`config.mk`:
```
export PLATFORM = ihp-sg13g2
export DESIGN_NAME = bus_rr_router
export DESIGN_NICKNAME = d
export VERILOG_FILES = /design/src/rtl/bus_pkg.sv /design/src/rtl/rr_arbiter.sv /design/src/rtl/bus_rr_router.sv
export SDC_FILE = /design/constraint.sdc
export NUM_CORES = 1
export LEC_CHECK = 0
export ABC_AREA = 1
export BUFFER_PORTS_ARGS = -buffer_cell sg13g2_buf_2
export CAP_MARGIN = 25
export CORE_ASPECT_RATIO = 1.75
export CORE_MARGIN = 24
export CORE_UTILIZATION = 29
export DETAILED_ROUTE_END_ITERATION = 8
export GPL_ROUTABILITY_DRIVEN = 1
export GPL_TIMING_DRIVEN = 0
export SKIP_CTS_REPAIR_TIMING = 1
export SYNTH_ARGS = -nofsm -noshare
export SYNTH_HDL_FRONTEND = slang
export SYNTH_HIERARCHICAL = 1
export SYNTH_SLANG_ARGS = --single-unit
```
`constraint.sdc`:
```
create_clock -name clk -period 4.1 [get_ports clk]
set_input_delay 0.82 -clock clk [delete_from_list [all_inputs] [get_ports clk]]
set_output_delay 0.82 -clock clk [all_outputs]
set_load 0.01 [all_outputs]
```
`src/rtl/bus_pkg.sv`:
```
// Shared types and helpers for the round-robin packet router.
package bus_pkg;

    // Destination ID occupies the top byte of every packet.
    localparam int unsigned IdW = 8;

    localparam logic [IdW-1:0] BcastIdDefault = 8'hFF;

    // Upper bound on packet width accepted by dest_id().
    localparam int unsigned MaxPktW = 1024;

    typedef enum logic [1:0] {
        StIdle    = 2'd0,
        StPop     = 2'd1,
        StDeliver = 2'd2
    } state_e;

    // Extract the destination ID from a zero-extended packet of width pkt_w.
    function automatic logic [IdW-1:0] dest_id(input logic [MaxPktW-1:0] pkt,
                                               input int unsigned pkt_w);
        return IdW'(pkt >> (pkt_w - IdW));
    endfunction

endpackage

```
`src/rtl/rr_arbiter.sv`:
```
// Combinational round-robin arbiter: searches from (last+1) mod N upward.
module rr_arbiter #(
    parameter int unsigned N = 4
) (
    input  logic [N-1:0]         req,
    input  logic [$clog2(N)-1:0] last,
    output logic [$clog2(N)-1:0] gnt_idx,
    output logic                 any_req
);

    localparam int unsigned IdxW = $clog2(N);

    int unsigned idx;
    logic        found;

    // Walk the ring once starting after the previous winner; first requester wins.
    always_comb begin
        gnt_idx = '0;
        found   = 1'b0;
        idx     = 0;
        for (int unsigned off = 1; off <= N; off++) begin
            idx = 32'(last) + off;
            if (idx >= N) begin
                idx = idx - N;
            end
            if (!found && req[idx[IdxW-1:0]]) begin
                found   = 1'b1;
                gnt_idx = idx[IdxW-1:0];
            end
        end
    end

    assign any_req = |req;

endmodule

```
`src/rtl/bus_rr_router.sv`:
```
// Round-robin packet router: pops one packet per 3 cycles from a granted device
// and delivers it unicast or broadcast, with saturating delivered/dropped counters.
module bus_rr_router
    import bus_pkg::*;
#(
    parameter int unsigned    DRVRS     = 4,
    parameter int unsigned    PCKG_SZ   = 16,
    parameter logic [IdW-1:0] BROADCAST = BcastIdDefault,
    parameter int unsigned    CNT_W     = 16
) (
    input  logic                            clk,
    input  logic                            reset,
    input  logic [DRVRS-1:0]                pndng,
    input  logic [DRVRS-1:0][PCKG_SZ-1:0]   D_pop,
    output logic [DRVRS-1:0]                pop,
    output logic [DRVRS-1:0]                push,
    output logic [DRVRS-1:0][PCKG_SZ-1:0]   D_push,
    output logic                            busy,
    output logic [CNT_W-1:0]                pkt_cnt,
    output logic [CNT_W-1:0]                drop_cnt
);

    localparam int unsigned IdxW = $clog2(DRVRS);

    state_e               state_q;
    // Holds the current grant from IDLE->POP onward, and doubles as the RR pointer.
    logic [IdxW-1:0]      last_q;
    logic [PCKG_SZ-1:0]   pkt_q;
    logic [CNT_W-1:0]     pkt_cnt_q;
    logic [CNT_W-1:0]     drop_cnt_q;

    logic [IdxW-1:0]      arb_gnt;
    logic                 arb_any;
    logic [IdW-1:0]       dest;
    logic                 is_bcast;
    logic                 is_ucast;
    logic                 deliver_ok;

    rr_arbiter #(
        .N(DRVRS)
    ) u_arb (
        .req    (pndng),
        .last   (last_q),
        .gnt_idx(arb_gnt),
        .any_req(arb_any)
    );

    assign dest       = dest_id(MaxPktW'(pkt_q), PCKG_SZ);
    assign is_bcast   = (dest == BROADCAST);
    assign is_ucast   = (32'(dest) < DRVRS) && (dest != IdW'(last_q));
    assign deliver_ok = is_bcast || is_ucast;

    // FSM, packet capture and saturating statistics.
    always_ff @(posedge clk) begin
        if (reset) begin
            state_q    <= StIdle;
            last_q     <= IdxW'(DRVRS - 1);
            pkt_q      <= '0;
            pkt_cnt_q  <= '0;
            drop_cnt_q <= '0;
        end else begin
            case (state_q)
                StIdle: begin
                    if (arb_any) begin
                        last_q  <= arb_gnt;
                        state_q <= StPop;
                    end
                end
                StPop: begin
                    pkt_q   <= D_pop[last_q];
                    state_q <= StDeliver;
                end
                StDeliver: begin
                    if (deliver_ok) begin
                        if (pkt_cnt_q != {CNT_W{1'b1}}) begin
                            pkt_cnt_q <= pkt_cnt_q + CNT_W'(1);
                        end
                    end else if (drop_cnt_q != {CNT_W{1'b1}}) begin
                        drop_cnt_q <= drop_cnt_q + CNT_W'(1);
                    end
                    state_q <= StIdle;
                end
                default: state_q <= StIdle;
            endcase
        end
    end

    // Strobe and data decode; reset masks strobes so an aborted transfer emits nothing.
    always_comb begin
        pop    = '0;
        push   = '0;
        D_push = '0;
        if (!reset) begin
            if (state_q == StPop) begin
                pop[last_q] = 1'b1;
            end
            if (state_q == StDeliver) begin
                if (is_bcast) begin
                    push         = '1;
                    push[last_q] = 1'b0;
                end else if (is_ucast) begin
                    push[dest[IdxW-1:0]] = 1'b1;
                end
            end
        end
        for (int unsigned i = 0; i < DRVRS; i++) begin
            if (push[i]) begin
                D_push[i] = pkt_q;
            end
        end
    end

    assign busy     = (state_q != StIdle) && !reset;
    assign pkt_cnt  = pkt_cnt_q;
    assign drop_cnt = drop_cnt_q;

endmodule

```
-- Yosys cells after proc, flatten, opt, wreduce, memory -nomap -nowiden
Index checks and enable logic that the tools add are counted.
- $add $sub $neg: 10
- $lt $le $gt $ge: 13
- equal/unequal tests: 7
- mux-type cells: 37
- bitwise gates (word level): 2
- reductions and logical operators: 18
- operators with widths (kind ; count):
    $mux 16 ; 5
    $add 16x1->16 const B ; 2
    $bmux 16 s2 ; 1
    $ne 16x16->1 const B ; 2
    $mux 4 ; 6
    $lt 2x3->1 const B ; 6
    $mux 2 ; 9
    $ge 3x3->1 const B ; 3
    $mux 1 ; 9
    $bmux 1 s2 ; 4
    $eq 8x8->1 const B ; 1
    $lt 8x3->1 const B ; 1
    $ne 8x2->1 ; 1
    $sub 2x1->2 const B ; 4
    $logic_and 1x1->1 ; 7
    $add 2x2->3 const B ; 2
    $reduce_and 3->1 ; 2
    $add 2x3->4 const B ; 1
    $demux 1 s2 ; 2
    $ge 2x1->1 const B ; 2
    $ge 4x3->1 const B ; 1
    $logic_not 1->1 ; 4
    $not 4->4 ; 1
    $pmux 2 s2 ; 1
    other kinds (10) ; 10
- flip-flop bits (word level): 52
- input bits: 70
- output and inout port bits: 105
- logic and storage cells: 92

-- Depth between registers and ports, before layout
- depth after elaboration: 15
- gate-level depth with buffers: 16
- mapped depth without buffers: 15

-- Modules after synthesis
Netlist, hierarchy kept.
- modules (own cells, without submodules) (module ; instances ; cells an instance ; area each (sq um) ; sequential area each (sq um)):
    bus_rr_router ; 1 ; 471 ; 6112.7 ; 2547.4
    rr_arbiter ; 1 ; 50 ; 479.0 ; 0.0

-- Worst setup path before layout
No wires, ideal clock.
- path kind: input port to output port
- start: input port reset
- end: output port D_push[59] in the netlist's numbering
- arrival: 1.776 ns
- required time: 3.280 ns
- slack: 1.504 ns
- cell stages on the path: 7
- path buffers: 2
- cell sequence: buf_1 -> inv_1 -> nand2_1 -> a21oi_1 -> inv_1 -> nor2_1 -> buf_1
- RTL lines (item ; RTL line ; RTL):
    from (decl) ; bus_rr_router.sv:12 ; input logic reset,
    to (decl) ; bus_rr_router.sv:17 ; output logic [DRVRS-1:0][PCKG_SZ-1:0] D_push,

==> impl_metrics.yaml <==
critical_path:
  end_kind: "output port"
  required_ns: 3.28
  crit_type: "primary input to output port"
  cp.arrival_ns: 2.14
  setup.worst_path.start_class: "primary input"
  critPathMaxFanout: 8
clocking:
  cts_tree: "built"
  clkLatencyLatePin_ns: 0.18
  cts-buffers-inserted: 9
  clk_pin_slew_ns: 0.03
  clkSinkCount: 52
  htreeDepth: 3
  cts-root-buf: "buf_8"
  max-clock-path-buffers: 2
logic_synthesis:
  syn_avg_cell_area_um2: 12.7
  ys_seq_area_share_pct: 38.6
  syn_inst: 521
  yosys_register_bits: 52
  yosys_warnings: 4
  yosysUniqueCellTypes: 28
  netlist_area_um2: 6590
timing:
  slew_headroom_pct: 80.4
  period_share_pct: 72.1
  finalCriticalPeriod_ns: 2.96
  fmax_mhz: 338
  clock_skew_ns: 0.00377
  worst_slew_pin_slew_ns: 0.491
  final_hold_viol_count: 0
  tns_ns: 0
  rsz0062_at_grt: "no"
  final-setup-viol-count: 0
  drv_fanout: 0
  slew_violations: 0
routing:
  drt-total-wl_um: 20100
  ant_nets: 0
  wl_metal2_um: 9470
  route.vias.total: 4072
  wl_per_cell_um: 25.7
  wl_metal3_um: 9700
  wl_metal4_um: 940
  firstDrtPassIters: 4
  drc: 0
  drtIter0Drc: 209
  viasPerCell: 5.21
cells_and_area:
  area_delta_synth_final_pct: 35.6
  antenna_cells: 0
  fin_cells: 782
  finish.utilization_pct: 40.0
  drive_above_1_share_pct: 27.6
  finish.net_count: 850
placement:
  placed_cells: 769
  portBuffers: 173
  hpwl_um: 17300
  gp_congestion: 0.609
run:
  cap_violations: 0
grt:
  grtUsageTotal_pct: 6.76
  antenna_found_initial: 0
  grt_start_max_net_pins: 9
  grt_pass1_vias: 4067
  grt_first_pass_wirelength_um: 29200
  gr-total-overflow: 0
power:
  p_seq_share_pct: 54.8
  leakage_uw: 0.870
  clockPowerShare_pct: 21.6
  cell_internal_pwr_uw: 1020
  netSwitchingFraction_pct: 25.3
  ir_drop_uv: 1570
  power_density_nw_per_um2: 153
  combPwrFrac_pct: 23.6
  power.switching_uw: 346
die:
  pin_count: 175
  start_util_pct: 29.5
  die_w_um: 162
  fp-row-count: 52
  dieArea_um2: 40100
  coreArea_um2: 22400
  taps: 0
  die_height_um: 247
worst_hold_path:
  hold_class: "flop to flop"
outcome:
  status: "finished clean"
[per-layer routing]
metal | track usage (%) | part of all wire (%) | up-vias
Metal3 | 11.4 | 48 | 99
Metal5 | 0 | 0 | -
Metal4 | 0.290 | 4.7 | 0
Metal1 | - | - | 2181
Metal2 | 15.8 | 47 | 1792
[critical path: stages]
cell	delay (ns)
buf_1	0.10
inv_1	0.16
nand2_1	0.16
a21oi_1	0.18
inv_1	0.09
buf_1	0.19
nor2_1	0.23
buf_1	0.12
buf_2	0.09
[cells in the final DEF (no fill, tap or decap), types with 2 or more instances in the layout]
cell      synthesis  layout
buf_1            41      65
inv_1            66      70
nor2_1           80      80
a221oi_1         26      26
nand4_1           3       3
xor2_1            2       2
nor3_1           10      10
nor3_2            5       5
nand2_2          18      18
nor2b_1          21      21
a21o_1            3       3
dfrbpq_1         52      52
nor2_2            5       5
nand3_1          19      19
nand2_1          81      81
buf_4             2       2
xnor2_1          10      10
nor4_1            2       2
buf_2             0     173
a21oi_1          56      56
buf_8             2      11
tiehi             1      52
o21ai_1          10      10
[cells in the mapped netlist, drive strengths merged]
| cell type | n | area share [%] |
|---|---|---|
| nand2 | 99 | 12 |
| nor2 | 85 | 9.6 |
| inv | 67 | 5.7 |
| a21oi | 56 | 7.7 |
| dfrbpq | 52 | 39 |
| buf | 46 | 6.4 |
| a221oi | 26 | 5.7 |
| nor2b | 21 | 2.9 |
| nand3 | 19 | 2.6 |
| nor3 | 15 | 2.6 |
| o21ai | 10 | 1.4 |
| xnor2 | 10 | 2.2 |
| a21o | 3 | 0.58 |
| nand4 | 3 | 0.50 |
| nor4 | 2 | 0.33 |
| xor2 | 2 | 0.44 |
| a22oi | 1 | 0.16 |
| and2 | 1 | 0.14 |
| and4 | 1 | 0.22 |
| nand2b | 1 | 0.14 |
| tiehi | 1 | 0.11 |
[stage by stage]
step | setup WS [ns] | power (µW) | hold slack (ns) | area [µm²]
2_1_floorplan | 1.50 | 965 | 0.297 | 6960
3_3_place_gp | 1.22 | 1060 | 0.289 | 8530
3_5_place_dp | 1.13 | 1080 | 0.297 | 8710
4_1_cts | 1.14 | 1380 | 0.306 | 8940
5_1_grt | 0.973 | 1440 | 0.323 | 8940
6_report | 1.14 | 1370 | 0.302 | 8940
[logic make-up (layout without fill, tap and decap cells)]
| kind of cell | count (synthesis) | count (layout) | share of synthesized area (%) |
|---|---|---|---|
| AND/OR/NAND/NOR | 247 | 247 | 31.0 |
| AO/OA/AOI/OAI | 96 | 96 | 15.6 |
| XOR/XNOR | 12 | 12 | 2.64 |
| flip-flops | 52 | 52 | 38.6 |
| other | 1 | 52 | 0.110 |
| buffers and inverters | 113 | 323 | 12.1 |
[power by group through the flow]
stage          Clock, µW  Sequential [µW]  Combinational, µW
2_1_floorplan          0              753                213
3_3_place_gp           0              756                308
3_5_place_dp           0              756                325
4_1_cts              307              749                326
5_1_grt              325              752                365
6_report             294              749                323
[flip-flops by register name, indices dropped and copies added (netlist names)]
name and count:
drop_cnt 16, pkt_cnt 16, pkt_q 16, last_q 2, state_q 2
[worst paths after layout]
check | from | to | slack, ns | depth (start not counted)
hold / removal | pkt_cnt[15] | pkt_cnt[15] | 0.30 | 2
setup reg to reg | pkt_cnt[1] | pkt_cnt[9] | 2.07 | 13
setup / recovery | reset | D_push[47] | 1.14 | 9
hold reg to reg | pkt_cnt[15] | pkt_cnt[15] | 0.30 | 2
[area by class of cell]
type                    instances  area, µm²
plain buffers                  46        419
clock buffers                   9        212
clock inverters                 4       21.8
fillers                      1492      13400
inverters                      67        377
multi-input cells             355       3240
flip-flops and latches         52       2550
tie cells                      52        377
repair buffers                197       1740
No activity file was read; power rests on OpenSTA's default activity.
